<file path="config.mk">
export PLATFORM = ihp-sg13g2
export DESIGN_NAME = sram_access_scheduler
export DESIGN_NICKNAME = d
export VERILOG_FILES = /design/src/rtl/sram_sched_pkg.sv /design/src/rtl/sram_wr_fifo.sv /design/src/rtl/sram_access_scheduler.sv
export SDC_FILE = /design/constraint.sdc
export NUM_CORES = 1
export LEC_CHECK = 0
export ABC_AREA = 1
export BUFFER_PORTS_ARGS = -buffer_cell sg13g2_buf_2
export CAP_MARGIN = 25
export CORE_ASPECT_RATIO = 0.7
export CORE_UTILIZATION = 57
export DETAILED_ROUTE_END_ITERATION = 10
export HOLD_SLACK_MARGIN = 0.03
export PLACE_DENSITY = 0.92
export SYNTH_ARGS = -nofsm -noshare
export SYNTH_HDL_FRONTEND = slang
export SYNTH_HIERARCHICAL = 1
export SYNTH_SLANG_ARGS = --single-unit
</file>
<file path="constraint.sdc">
create_clock -name mco -period 1.45 [get_ports mco]
set_clock_uncertainty 0.1 [all_clocks]
set_input_delay 0.2175 -clock mco [delete_from_list [all_inputs] [get_ports mco]]
set_output_delay 0.2175 -clock mco [all_outputs]
set_load 0.1 [all_outputs]
</file>
<file path="src/rtl/sram_sched_pkg.sv">
// Shared constants and helpers for the frame-buffer SRAM access scheduler.
package sram_sched_pkg;

   localparam int ADDR_W = 17;
   localparam int PIX_W  = 16;
   localparam int DQ_W   = 24;

   // Slot phases: three-cycle write slot followed by one display read cycle.
   localparam logic [1:0] PH_WR_SETUP  = 2'd0;
   localparam logic [1:0] PH_WR_STROBE = 2'd1;
   localparam logic [1:0] PH_WR_HOLD   = 2'd2;
   localparam logic [1:0] PH_RD        = 2'd3;

   // RGB565 {R,G,B} to the SRAM lane order {8'b0, B, G, R}.
   function automatic logic [DQ_W-1:0] pack_rgb565(input logic [PIX_W-1:0] px);
      return {8'h00, px[4:0], px[10:5], px[15:11]};
   endfunction

endpackage

</file>
<file path="src/rtl/sram_wr_fifo.sv">
// Small synchronous FIFO holding {addr, data} pixel writes for the SRAM write slot.
// Push into a full FIFO and pop from an empty FIFO are ignored.
module sram_wr_fifo #(
   parameter int WIDTH = 33,
   parameter int DEPTH = 4,
   parameter int AW    = 2
) (
   input  logic             clk,
   input  logic             rst,
   input  logic             push,
   input  logic [WIDTH-1:0] push_data,
   input  logic             pop,
   output logic [WIDTH-1:0] head,
   output logic             full,
   output logic             empty,
   output logic [AW:0]      count
);

   logic [WIDTH-1:0] mem [DEPTH];
   logic [AW-1:0]    wr_ptr;
   logic [AW-1:0]    rd_ptr;
   logic             do_push;
   logic             do_pop;

   assign full    = (count == (AW+1)'(DEPTH));
   assign empty   = (count == '0);
   assign do_push = push & ~full;
   assign do_pop  = pop & ~empty;
   assign head    = mem[rd_ptr];

   // Entry storage; contents need no reset because count gates visibility.
   always_ff @(posedge clk) begin
      if (do_push) begin
         mem[wr_ptr] <= push_data;
      end
   end

   // Pointers wrap naturally (DEPTH is a power of two); count tracks occupancy.
   always_ff @(posedge clk) begin
      if (rst) begin
         wr_ptr <= '0;
         rd_ptr <= '0;
         count  <= '0;
      end else begin
         if (do_push) begin
            wr_ptr <= wr_ptr + AW'(1);
         end
         if (do_pop) begin
            rd_ptr <= rd_ptr + AW'(1);
         end
         case ({do_push, do_pop})
            2'b10:   count <= count + (AW+1)'(1);
            2'b01:   count <= count - (AW+1)'(1);
            default: count <= count;
         endcase
      end
   end

endmodule

</file>
<file path="src/rtl/sram_access_scheduler.sv">
// Time-division scheduler for the single async frame-buffer SRAM: a fixed
// four-phase slot (three write phases fed by a pixel FIFO, one display read
// phase) plus double-buffer page swaps deferred to frame boundaries.
//
// Write handshake: a pixel is transferred on every rising edge where
// wr_valid and wr_ready are both high; wr_addr/wr_data must be stable while
// wr_valid is high, and wr_ready depends only on FIFO occupancy.
module sram_access_scheduler #(
   parameter int ADDR_W     = sram_sched_pkg::ADDR_W,
   parameter int FIFO_DEPTH = 4,
   parameter int FIFO_AW    = 2
) (
   input  logic              mco,
   input  logic              rst,
   input  logic              wr_valid,
   output logic              wr_ready,
   input  logic [ADDR_W-1:0] wr_addr,
   input  logic [15:0]       wr_data,
   input  logic              swap_req,
   input  logic              frame_start,
   output logic              swap_done,
   output logic              disp_page,
   input  logic [ADDR_W-1:0] rd_addr,
   output logic [15:0]       rd_data,
   output logic              rd_valid,
   output logic [1:0]        slot_phase,
   output logic [ADDR_W:0]   sram_addr,
   output logic [23:0]       sram_dq_out,
   output logic              sram_dq_oe,
   input  logic [23:0]       sram_dq_in,
   output logic              sram_we_n,
   output logic              sram_oe_n
);

   import sram_sched_pkg::*;

   localparam int ENTRY_W = ADDR_W + 16;

   logic [1:0]         phase;
   logic               wr_active;
   logic               swap_pending;
   logic               fifo_push;
   logic               fifo_pop;
   logic [ENTRY_W-1:0] fifo_head;
   logic               fifo_full;
   logic               fifo_empty;
   logic [FIFO_AW:0]   fifo_count;
   logic [ADDR_W-1:0]  head_addr;
   logic [15:0]        head_data;
   logic               swap_ok;
   logic               unused_ok;

   assign slot_phase = phase;
   assign wr_ready   = (fifo_count < (FIFO_AW+1)'(FIFO_DEPTH));
   assign fifo_push  = wr_valid & wr_ready;
   assign fifo_pop   = wr_active & (phase == PH_WR_HOLD);
   assign head_addr  = fifo_head[ENTRY_W-1:16];
   assign head_data  = fifo_head[15:0];
   // Only swap when nothing queued or in flight could still land on the new display page.
   assign swap_ok    = frame_start & swap_pending & fifo_empty & ~wr_active;
   assign unused_ok  = ^{sram_dq_in[23:16], fifo_full};

   sram_wr_fifo #(
      .WIDTH (ENTRY_W),
      .DEPTH (FIFO_DEPTH),
      .AW    (FIFO_AW)
   ) u_fifo (
      .clk       (mco),
      .rst       (rst),
      .push      (fifo_push),
      .push_data ({wr_addr, wr_data}),
      .pop       (fifo_pop),
      .head      (fifo_head),
      .full      (fifo_full),
      .empty     (fifo_empty),
      .count     (fifo_count)
   );

   // Slot sequencer: each case arm sets the SRAM pins seen in the following phase.
   always_ff @(posedge mco) begin
      if (rst) begin
         phase       <= PH_WR_SETUP;
         wr_active   <= 1'b0;
         sram_addr   <= '0;
         sram_dq_out <= '0;
         sram_dq_oe  <= 1'b0;
         sram_we_n   <= 1'b1;
         sram_oe_n   <= 1'b1;
         rd_data     <= '0;
         rd_valid    <= 1'b0;
      end else begin
         phase    <= phase + 2'd1;
         rd_valid <= 1'b0;
         case (phase)
            PH_RD: begin
               // Capture the display pixel and set up the write slot (bus turnaround, no drive).
               rd_data    <= sram_dq_in[15:0];
               rd_valid   <= 1'b1;
               sram_oe_n  <= 1'b1;
               sram_we_n  <= 1'b1;
               sram_dq_oe <= 1'b0;
               wr_active  <= ~fifo_empty;
               if (!fifo_empty) begin
                  sram_addr   <= {~disp_page, head_addr};
                  sram_dq_out <= pack_rgb565(head_data);
               end
            end
            PH_WR_SETUP: begin
               sram_we_n  <= ~wr_active;
               sram_dq_oe <= wr_active;
            end
            PH_WR_STROBE: begin
               // Rising WE latches the data; DQ keeps being driven for hold time.
               sram_we_n <= 1'b1;
            end
            default: begin
               // End of write slot: release DQ before enabling SRAM output for the read.
               wr_active  <= 1'b0;
               sram_dq_oe <= 1'b0;
               sram_we_n  <= 1'b1;
               sram_oe_n  <= 1'b0;
               sram_addr  <= {disp_page, rd_addr};
            end
         endcase
      end
   end

   // Page swap: requests merge into a pending flag, serviced at a safe frame_start.
   always_ff @(posedge mco) begin
      if (rst) begin
         disp_page    <= 1'b0;
         swap_pending <= 1'b0;
         swap_done    <= 1'b0;
      end else begin
         swap_done <= 1'b0;
         if (swap_ok) begin
            disp_page    <= ~disp_page;
            swap_done    <= 1'b1;
            swap_pending <= swap_req;
         end else if (swap_req) begin
            swap_pending <= 1'b1;
         end
      end
   end

endmodule
</file>
# Yosys cells after proc, flatten, opt, wreduce, memory -nomap -nowiden
# Memories as Yosys holds them, arrays and structs flattened. A register that Yosys moved wholly into a read port is not among the register bits.
# Index checks and enable logic that the tools add are counted.
[word_totals]
mem_count = 1
mem_bits_rw = 132
inputBits = 79
ff_bits = 67
word_cells = 64
out_inout_bits = 67
[op_classes]
n_addsub = 5
n_eq_ne = 7
bitwise = 13
magnitude_cmp = 1
n_mux = 14
n_reduce_logical = 8
[memory_table]
columns = ["name", "words", "word_bits", "read_ports", "rd_clocked_by_memory_dff", "write_ports", "line", "rtl"]
rows = [
  ["u_fifo.mem", 4, 33, 1, 1, 1, "sram_wr_fifo.sv:19", "logic [WIDTH-1:0] mem [DEPTH];"],
]
[ops]
columns = ["cell", "count"]
rows = [
  ["18-bit one-hot mux with 2 select lines", 1],
  ["18-bit 2-to-1 mux", 1],
  ["1-bit bitwise AND", 7],
  ["2-bit by 1-bit adder with 2-bit output (second input constant)", 3],
  ["2-bit equality test (second input constant)", 3],
  ["1-bit 2-to-1 mux", 6],
  ["1-bit NOT", 6],
  ["1-bit one-hot mux with 2 select lines", 3],
  ["3-bit one-hot mux with 2 select lines", 1],
  ["2-bit by 1-bit equality test with 1-bit output (second input constant)", 2],
  ["2-bit 2-to-1 mux", 2],
  ["2-bit AND reduction", 2],
  ["2-bit nonzero test", 2],
  ["2-bit OR reduction", 2],
  ["3-bit by 1-bit adder with 3-bit output (second input constant)", 1],
  ["3-bit equality test (second input constant)", 1],
  ["3-bit logical NOT", 1],
  ["3-bit less-than comparator (second input constant)", 1],
  ["3-bit by 1-bit subtractor with 3-bit output (second input constant)", 1],
  ["2-bit logical NOT", 1],
  ["2-bit inequality test (second input constant)", 1],
]

# Depth between registers and ports, before layout
# Gate-level depths: netlist (run 1).
[logic_depth]
ltp_word = 5
ltp_mapped = 10

# Modules after synthesis
# Netlist (run 1), hierarchy kept.
[by_module_without_submodules]
columns = ["module", "seq_area_each_um2", "area_per_inst_um2", "n_inst", "cells_each"]
rows = [
  ["sram_wr_fifo", 6907.4, 11756.1, 1, 711],
  ["sram_access_scheduler", 2939.3, 5243.6, 1, 343],
]

# Least setup slack after synthesis (run 1)
# No wires, ideal clock.
[synth_timing]
path_kind = "flip-flop to flip-flop"
startpoint = "reg phase[1], in the netlist slot_phase[1]"
endpoint = "reg (tool-made name)"
path_slack_ns = -0.101
stages_incl_launch_ff = 8
t_required_ns = 1.215
path_buffers = 2
setup_time_ns = 0.135
t_arrival_ns = 1.317
period_less_slack_ns = 1.551
path_cell_list = "dfrbpq_1 > buf_8 > buf_1 > and3_1 > nand2_1 > nor2b_1 > nor2_1 > nor3_1"
[synth_lines]
columns = ["item", "line", "rtl"]
rows = [
  ["start: declaration", "sram_access_scheduler.sv:39", "logic [1:0] phase;"],
  ["start signal: assignment", "sram_access_scheduler.sv:92", "phase <= phase + 2'd1;"],
]

# Worst setup path after layout (run 1)
[layout_timing]
startpoint = "reg u_fifo.count[1]"
endpoint = "reg sram_dq_out[5]"
[layout_between]
elab_chain_cells = 3
[layout_rtl]
columns = ["item", "line", "rtl"]
rows = [
  ["start: declaration", "sram_wr_fifo.sv:16", "output logic [AW:0] count"],
  ["start signal: assignment", "sram_wr_fifo.sv:52", "2'b10: count <= count + (AW+1)'(1);"],
  ["start signal: assignment", "sram_wr_fifo.sv:53", "2'b01: count <= count - (AW+1)'(1);"],
  ["start signal: assignment", "sram_wr_fifo.sv:54", "default: count <= count;"],
  ["3-bit logical NOT", "sram_wr_fifo.sv:26", "assign empty = (count == '0);"],
  ["named net fifo_empty", "sram_access_scheduler.sv:46", "logic fifo_empty;"],
  ["1-bit NOT", "n/a", ""],
  ["2-bit AND reduction (no source line)", "n/a", ""],
  ["end signal: assignment", "sram_access_scheduler.sv:105", "sram_dq_out <= pack_rgb565(head_data);"],
  ["end: declaration", "sram_access_scheduler.sv:28", "output logic [23:0] sram_dq_out,"],
]
# The timed path passes the listed nets, and every way through them passes these cells.
# A chain may end at the register's enable or synchronous reset.

==> impl_metrics.yaml, run 1 <==
worst_setup_path:
  crit_required_ns: 1.52
  rr_worst_depth: 7
  cp-start-kind: "flop"
  path_max_fanout: 8
  ff2ff_setup_slack_ns: 0.07
  r2r_start: "u_fifo/count[1]$_SDFFE_PP0P_"
  endpoint_kind: "flop"
  worst-endpoint-arrival_ns: 1.45
  critical_path_class: "flop to flop"
  worst_r2r_endpoint: "sram_dq_out[5]$_SDFFE_PP0P_"
status:
  status: "complete, no violations"
finish:
  most-common-layout-cells: "272 x nand2_1, 201 x tiehi, 198 x dfrbpq_1, 155 x buf_2, 151 x o21ai_1"
  diodes: 0
  nets: 1557
  final_common_cell: "nand2_1"
  final_core_util: 0.748
  fillers: 1167
  stdcell_area_mm2: 0.0216
  area_growth_pct: 26.8
  drive_above_1_share: 0.156
floorplanning:
  die_area_mm2: 0.0433
  core_region_area_mm2: 0.0288
  die_h_um: 179
  row_count: 37
  tapCellCount: 0
  die_w_um: 241
  num_io_pins: 146
  start_util: 0.590
clocking:
  clkSinkCount: 201
  clockBufferDepth: 3
  cts_buffers: 31
  clkSlewWorstSetupHoldPaths_ns: 0.03
  htreeDepth: 2
  cts_tree: "built"
  cts-root-buf: "buf_8"
  clock_latency_ns: 0.30
placed_design:
  place_congestion: 0.481
  dpl_cell_area_mm2: 0.0198
  hpwl_um: 26000
  port_buffers: 129
timing:
  finalSetupViolCount: 0
  relSlewSlack: 0.877
  max_freq_ghz: 0.725
  tightest_slew_ns: 0.307
  final_hold_viol_count: 0
  finalMaxSlewViolations: 0
  finalSetupTns_ns: 0
  drv_fanout: 0
  fin_crit_ns: 1.38
  min_period_over_period: 0.951
drt:
  post_drt_wl_per_cell_um: 24.5
  drc: 0
  vias: 8299
  vias_per_cell: 5.61
  first_pass_iters: 5
  wl_um: 36300
  drtIter0Drc: 501
  drt.antenna.violating_nets: 0
yosys:
  postSynthCellCount: 1053
  ys.warnings.count: 4
  syn-mean-instance-area_um2: 16.1
  syn_area_mm2: 0.0170
hold_path:
  min_path_cells: 3
  hold_start: "swap_req"
  min_path_type: "input port to flop"
  min_to: "swap_pending$_SDFFE_PP0P_"
power_and_ir_drop:
  power_leakage_nw: 615
  cellPowerDensity_mw_per_mm2: 752
  ir_drop_uv: 9490
global_route:
  grt_max_degree: 9
  globalRouteTotalUtil: 0.109
  grt_antenna_before_repair: 0
  grt_pass1_wl_um: 55800
  overflow: 0
  grt_pass1_vias: 8234
flow_run:
  max_cap_violations: 0
==> cell type report <==
class                   instances  area (um^2)  share of cell area
clock buffers                  34         1430              0.0665
clock inverters                 1         5.44            0.000253
inverters                      68          374              0.0173
multi-input cells             700         5850               0.271
flip-flops and latches        201         9850               0.457
tie cells                     209         1520              0.0704
repair buffers                267         2520               0.117
==> worst max-delay path by stage <==
| stage | start | to | cells past startpoint |
|---|---|---|---|
| after detailed placement | wr_valid | u_fifo/mem[0][8]$_DFFE_PP_ | 8 |
| after global placement | wr_valid | u_fifo/mem[0][20]$_DFFE_PP_ | 8 |
| after CTS | flop | sram_dq_out[11]$_SDFFE_PP0P_ | 7 |
| after global routing | u_fifo/count[2]$_SDFFE_PP0P_ | u_fifo/mem[0][8]$_DFFE_PP_ | 8 |
| after floorplan | slot_phase[1]$_SDFF_PP0_ | flop | 7 |
| final | u_fifo/count[1]$_SDFFE_PP0P_ | sram_dq_out[5]$_SDFFE_PP0P_ | 7 |
==> per-stage QoR <==
| stage | worst slack (ns) | std cells | total power, W | hold slack [ns] |
|---|---|---|---|---|
| final | 0.0709 | 1480 | 0.0162 | 0.0421 |
| after global routing | -0.0238 | 1480 | 0.0167 | 0.0459 |
| after CTS | 0.0229 | 1475 | 0.0161 | 0.0367 |
| after detailed placement | 0.00548 | 1423 | 0.0113 | 0.181 |
| after global placement | 0.0827 | 1423 | 0.0112 | 0.176 |
| after floorplan | 0.0774 | 1259 | 0.0108 | 0.167 |
==> state kept, by name (all words and copies together), names as in the netlist, named ones only <==
signal	cells
sram_dq_out	16
rd_valid	1
disp_page	1
wr_active	1
slot_phase	2
rd_data	16
u_fifo/count	3
u_fifo/rd_ptr	2
sram_addr	18
u_fifo/wr_ptr	2
sram_we_n	1
sram_oe_n	1
u_fifo/mem	132
swap_pending	1
sram_dq_oe	1
swap_done	1
==> routing by layer <==
| layer | global-route usage | wire length [um] |
|---|---|---|
| Metal5 | 0 | 18 |
| Metal4 | 0.00239 | 1440 |
| Metal3 | 0.159 | 14500 |
| Metal2 | 0.289 | 20300 |
==> what timing repair did <==
action / 4_1_cts / 5_1_grt
setup buffers: 0 / 5
hold buffers: 17 / 0
endpoints found under the setup margin: 0 / 49
endpoints found under the hold margin: 17 / 0
resized for setup: 0 / 15
==> where the power goes <==
group          switching [W]  internal, W  total (W)
Sequential          0.000440      0.00908    0.00952
Combinational        0.00126     0.000659    0.00192
Clock                0.00162      0.00314    0.00476
==> worst max-delay path, stage by stage, from the launching register on <==
cell	delay, ns
dfrbpq_1	0.23
nor2_2	0.09
nand2_1	0.08
inv_2	0.06
nand3b_1	0.30
buf_2	0.21
nor2_1	0.12
nor3_1	0.05
Note: power is estimated with default switching activity, not from simulation.
==> run 2, diff against run 1 <==
CORE_UTILIZATION = 58   (was 57)
CTS_BUF_LIST = sg13g2_buf_4 sg13g2_buf_8   (was unset)
PLACE_DENSITY = 0.93   (was 0.92)
==> impl_metrics.yaml, run 2 (synthesized netlist as in run 1, its figures left out) <==
timing:
  final_hold_viol_count: 0
  fin_crit_ns: 1.40
  drv_fanout: 0
  relSlewSlack: 0.888
  finalMaxSlewViolations: 0
  min_period_over_period: 0.967
  finalSetupViolCount: 0
  max_freq_ghz: 0.713
  tightest_slew_ns: 0.281
  hold_slack_ns: 0.0524
placed_design:
  dpl_cell_area_mm2: 0.0197
  port_buffers: 129
  hpwl_um: 26300
  place_congestion: 0.489
worst_setup_path:
  worst_r2r_endpoint: "sram_addr[6]$_SDFFE_PP0P_"
  critPathTopFamily: "simple AND/OR/NAND/NOR gates"
  crit_required_ns: 1.51
  endpoint_kind: "flop"
  r2r_start: "u_fifo/count[1]$_SDFFE_PP0P_"
  rr_worst_depth: 9
  crit_chain: "nor2_2, nand2_2, inv_2, nand2_1, nand2_2, buf_1, nand2b_1, nand2_1, nor2_1"
  critPathBufInv: 2
  cp_slowest_cell: "dfrbpq_1"
  path_max_fanout: 8
  slowest_delay_ns: 0.22
  critical_path_class: "flop to flop"
  worst-endpoint-arrival_ns: 1.46
  cp-start-kind: "flop"
  ff2ff_setup_slack_ns: 0.05
floorplanning:
  start_util: 0.596
  die_w_um: 240
  die_h_um: 178
  tapCellCount: 0
  row_count: 37
  num_io_pins: 146
  die_area_mm2: 0.0427
  core_region_area_mm2: 0.0285
power_and_ir_drop:
  p_sw_w: 0.00312
  intPower_w: 0.0114
  ir_drop_uv: 12300
  seqPwrFrac: 0.654
  power_leakage_nw: 622
  pwr-share-clk: 0.212
  combPwrFrac: 0.134
  switching_share: 0.214
  cellPowerDensity_mw_per_mm2: 695
  finalPower_w: 0.0145
global_route:
  overflow: 0
  grt_antenna_before_repair: 0
  globalRouteTotalUtil: 0.115
  grt_pass1_wl_um: 57900
  grt_pass1_vias: 8498
  grt_max_degree: 9
clocking:
  clkSlewWorstSetupHoldPaths_ns: 0.04
  cts-root-buf: "buf_8"
  clock_latency_ns: 0.27
  cts_buffers: 31
  htreeDepth: 2
  cts_tree: "built"
  clkSinkCount: 201
  clockBufferDepth: 3
finish:
  top_regs: "u_fifo/mem (132), sram_addr (18)"
  final_common_cell: "nand2_1"
  diodes: 0
  drive_above_1_share: 0.156
  most-common-layout-cells: "271 x nand2_1, 201 x tiehi, 198 x dfrbpq_1, 153 x buf_2, 151 x o21ai_1"
  nets: 1560
  area_growth_pct: 23.1
  largest-register: "u_fifo/mem"
  stdcell_area_mm2: 0.0209
  largest_register_ffs: 132
hold_path:
  min_to: "rd_data[6]$_SDFFE_PP0P_"
  hold_start: "sram_dq_in[6]"
  min_path_type: "input port to flop"
  min_path_cells: 3
status:
  status: "complete, no violations"
drt:
  first_pass_iters: 5
  wl_um: 37800
  drc: 0
  drtIter0Drc: 677
  vias_per_cell: 5.80
  drt.antenna.violating_nets: 0
  vias: 8607
  post_drt_wl_per_cell_um: 25.5
flow_run:
  max_cap_violations: 0
[run 2: worst min-delay path, delay by kind of cell]
family                 cells  cell delay (ns)
AO/OA/AOI/OAI              1             0.07
AND/OR/NAND/NOR            1             0.03
buffers and inverters      1             0.06
[run 2: worst max-delay path by stage]
| stage | start | end | slack [ns] | cells after the start |
|---|---|---|---|---|
| 2_1_floorplan | slot_phase[1]$_SDFF_PP0_ | flop | 0.08 | 7 |
| 3_5_place_dp | wr_valid | u_fifo/mem[3][22]$_DFFE_PP_ | 0.02 | 9 |
| 6_report | u_fifo/count[1]$_SDFFE_PP0P_ | sram_addr[6]$_SDFFE_PP0P_ | 0.05 | 9 |
| 3_3_place_gp | wr_valid | u_fifo/mem[0][3]$_DFFE_PP_ | 0.09 | 10 |
| 5_1_grt | slot_phase[0]$_SDFF_PP0_ | u_fifo/rd_ptr[1]$_SDFFE_PP0P_ | -0.03 | 6 |
| 4_1_cts | u_fifo/count[1]$_SDFFE_PP0P_ | sram_addr[2]$_SDFFE_PP0P_ | 0.001 | 9 |
[run 2: what timing repair did]
| item | in CTS | in global routing |
|---|---|---|
| endpoints found under the hold margin | 16 | 0 |
| gates resized for setup | 0 | 15 |
| pin swaps | 0 | 4 |
| setup endpoints to repair | 2 | 34 |
| setup buffers | 2 | 8 |
| hold buffers | 16 | 0 |
[run 2: layout make-up]
class / count / area, um^2
repair buffers: 270 / 2520
fillers: 1192 / 7600
tie cells: 209 / 1520
flip-flops and latches: 201 / 9850
clock inverters: 2 / 23.6
multi-input cells: 700 / 5860
inverters: 68 / 374
clock buffers: 33 / 778
[run 2: power groups by stage]
| stage | registers, W | logic (W) | clock network, W |
|---|---|---|---|
| 2_1_floorplan | 0.00971 | 0.00112 | 0 |
| 3_5_place_dp | 0.00955 | 0.00179 | 0 |
| 3_3_place_gp | 0.00951 | 0.00169 | 0 |
| 4_1_cts | 0.00950 | 0.00187 | 0.00309 |
| 5_1_grt | 0.00958 | 0.00213 | 0.00329 |
| 6_report | 0.00951 | 0.00194 | 0.00309 |
[run 2: per-layer routing]
layer	track usage	vias up	wire, um
Metal5	0	-	4
Metal4	0.0147	4	3280
Metal3	0.163	455	14800
Metal2	0.301	3908	19700
Metal1	-	4240	-
[run 2: metrics by stage]
| step | setup slack (ns) | setup TNS [ns] | cells | utilization |
|---|---|---|---|---|
| floorplan | 0.0774 | 0 | 1259 | - |
| global placement | 0.0942 | 0 | 1421 | 0.692 |
| detailed placement | 0.0164 | 0 | 1422 | 0.692 |
| CTS | 0.00105 | 0 | 1475 | 0.730 |
| global route | -0.0261 | -0.0783 | 1483 | 0.734 |
| finish | 0.0477 | 0 | 1483 | 0.734 |
==> run 3, diff against run 2 <==
CORE_UTILIZATION = 50   (was 58)
GPL_TIMING_DRIVEN = 0   (was unset)
PLACE_DENSITY = 0.83   (was 0.93)
==> impl_metrics.yaml, run 3 (synthesized netlist as in run 1, its figures left out) <==
hold_path:
  min_to: "rd_data[7]$_SDFFE_PP0P_"
  min_path_cells: 3
  hold_start: "sram_dq_in[7]"
  min_path_type: "input port to flop"
worst_setup_path:
  crit_chain: "nor2_2, buf_1, nand2_2, inv_2, nand3b_1, buf_4, buf_4, buf_8, nor2_1, nor3_1"
  worst-endpoint-arrival_ns: 1.46
  critical_path_class: "flop to flop"
  cp_common_cell: "buf_4"
  critPathBufInv: 5
  endpoint_kind: "flop"
  rr_worst_depth: 10
  worst_r2r_endpoint: "sram_dq_out[8]$_SDFFE_PP0P_"
  slowest_delay_ns: 0.20
  cp_slowest_cell: "dfrbpq_2"
  crit_required_ns: 1.48
  r2r_start: "u_fifo/count[1]$_SDFFE_PP0P_"
  critPathTopFamily: "buffers and inverters"
  ff2ff_setup_slack_ns: 0.02
  cp-start-kind: "flop"
  path_max_fanout: 8
drt:
  drtIter0Drc: 566
  drt.antenna.violating_nets: 0
  wl_um: 40400
  first_pass_iters: 4
  vias_per_cell: 5.62
  drc: 0
  post_drt_wl_per_cell_um: 26.6
  vias: 8522
global_route:
  grt_pass1_wl_um: 60000
  grt_pass1_vias: 8599
  globalRouteTotalUtil: 0.106
  grt_antenna_before_repair: 0
  grt_max_degree: 9
  overflow: 0
clocking:
  htreeDepth: 2
  clkSinkCount: 201
  cts-root-buf: "buf_8"
  clkSlewWorstSetupHoldPaths_ns: 0.03
  cts_tree: "built"
  clockBufferDepth: 3
  cts_buffers: 31
  clock_latency_ns: 0.26
power_and_ir_drop:
  cellPowerDensity_mw_per_mm2: 675
  ir_drop_uv: 8700
  power_leakage_nw: 865
finish:
  drive_above_1_share: 0.186
  final_core_util: 0.651
  nets: 1594
  largest-register: "u_fifo/mem"
  final_common_cell: "nand2_1"
  area_growth_pct: 27.3
  most-common-layout-cells: "270 x nand2_1, 201 x tiehi, 194 x dfrbpq_1, 165 x buf_2, 151 x o21ai_1"
  largest_register_ffs: 132
  diodes: 0
  fillers: 1607
  top_regs: "u_fifo/mem (132), sram_addr (18)"
timing:
  max_freq_ghz: 0.698
  tightest_slew_ns: 0.255
  drv_fanout: 0
  final_hold_viol_count: 0
  fin_crit_ns: 1.43
  min_period_over_period: 0.988
  finalSetupTns_ns: 0
  worst_slack_ns: 0.0177
  finalSetupViolCount: 0
  finalMaxSlewViolations: 0
  relSlewSlack: 0.898
floorplanning:
  die_w_um: 255
  start_util: 0.511
  core_region_area_mm2: 0.0332
  die_h_um: 189
  die_area_mm2: 0.0483
  tapCellCount: 0
  row_count: 40
  num_io_pins: 146
status:
  status: "complete, no violations"
placed_design:
  place_congestion: 0.487
  hpwl_um: 31200
  post-place-ws_ns: -0.484
  port_buffers: 128
flow_run:
  max_cap_violations: 0
[run 3: cell count changes in the layout (fill, tap and decap cells not counted), sizes merged]
cell	change
buf	+34
[run 3: worst register-to-register path, stage by stage (launching register included)]
cell and delay [ns]:
dfrbpq_2 0.20, nor2_2 0.11, buf_1 0.12, nand2_2 0.09
inv_2 0.07, nand3b_1 0.13, buf_4 0.15, buf_4 0.13
buf_8 0.09, nor2_1 0.04, nor3_1 0.08
[run 3: layer usage]
layer   up-vias  GRT usage  routed length (um)
Metal1     4299          -                   -
Metal2     3912      0.251               20200
Metal3      309      0.179               18500
Metal4        2   0.000719                1690
Metal5        -          0                   8
[run 3: how the worst max path moves through the flow]
stage	startpoint	end	slack, ns	cells past startpoint
after floorplan	slot_phase[1]$_SDFF_PP0_	flop	0.08	7
after global placement	flop	sram_addr[10]$_SDFFE_PP0P_	-0.06	9
after detailed placement	wr_valid	u_fifo/mem[2][11]$_DFFE_PP_	-0.48	11
after CTS	slot_phase[0]$_SDFF_PP0_	u_fifo/count[0]$_SDFFE_PP0P_	-0.03	9
after global routing	u_fifo/count[1]$_SDFFE_PP0P_	sram_addr[15]$_SDFFE_PP0P_	-0.07	10
final	u_fifo/count[1]$_SDFFE_PP0P_	sram_dq_out[8]$_SDFFE_PP0P_	0.02	10
[run 3: power by group]
| part | switching [W] | total (W) | internal, W |
|---|---|---|---|
| registers | 0.000421 | 0.00949 | 0.00907 |
| clock network | 0.00139 | 0.00308 | 0.00169 |
| logic | 0.00129 | 0.00203 | 0.000739 |
| total | 0.00310 | 0.0146 | 0.0115 |
[run 3: final cells by class]
type                            instances  area, um^2  share of cell area
Clock inverter                          2        23.6             0.00109
Inverter                               68         377              0.0174
Buffer                                 79         933              0.0431
Multi-Input combinational cell        700        5870               0.271
Sequential cell                       201        9860               0.456
Clock buffer                           33         778              0.0360
Tie cell                              209        1520              0.0701
Timing Repair Buffer                  225        2290               0.106
[run 3: through the flow]
| step | hold WS, ns | instances | power (W) | area [um^2] |
|---|---|---|---|---|
| 3_5_place_dp | 0.181 | 1453 | 0.0114 | 20100 |
| 2_1_floorplan | 0.167 | 1259 | 0.0108 | 18500 |
| 5_1_grt | 0.0344 | 1517 | 0.0151 | 21600 |
| 3_3_place_gp | 0.177 | 1387 | 0.0113 | 19700 |
| 6_report | 0.0472 | 1517 | 0.0146 | 21600 |
| 4_1_cts | 0.0393 | 1509 | 0.0145 | 21400 |
[run 3: timing repair]
action                                  in CTS  in global routing
endpoints found under the setup margin     148                145
pin swaps                                   11                  7
endpoints found under the hold margin       16                  0
hold buffers                                16                  0
setup buffers                                7                  8
resized for setup                           56                 31
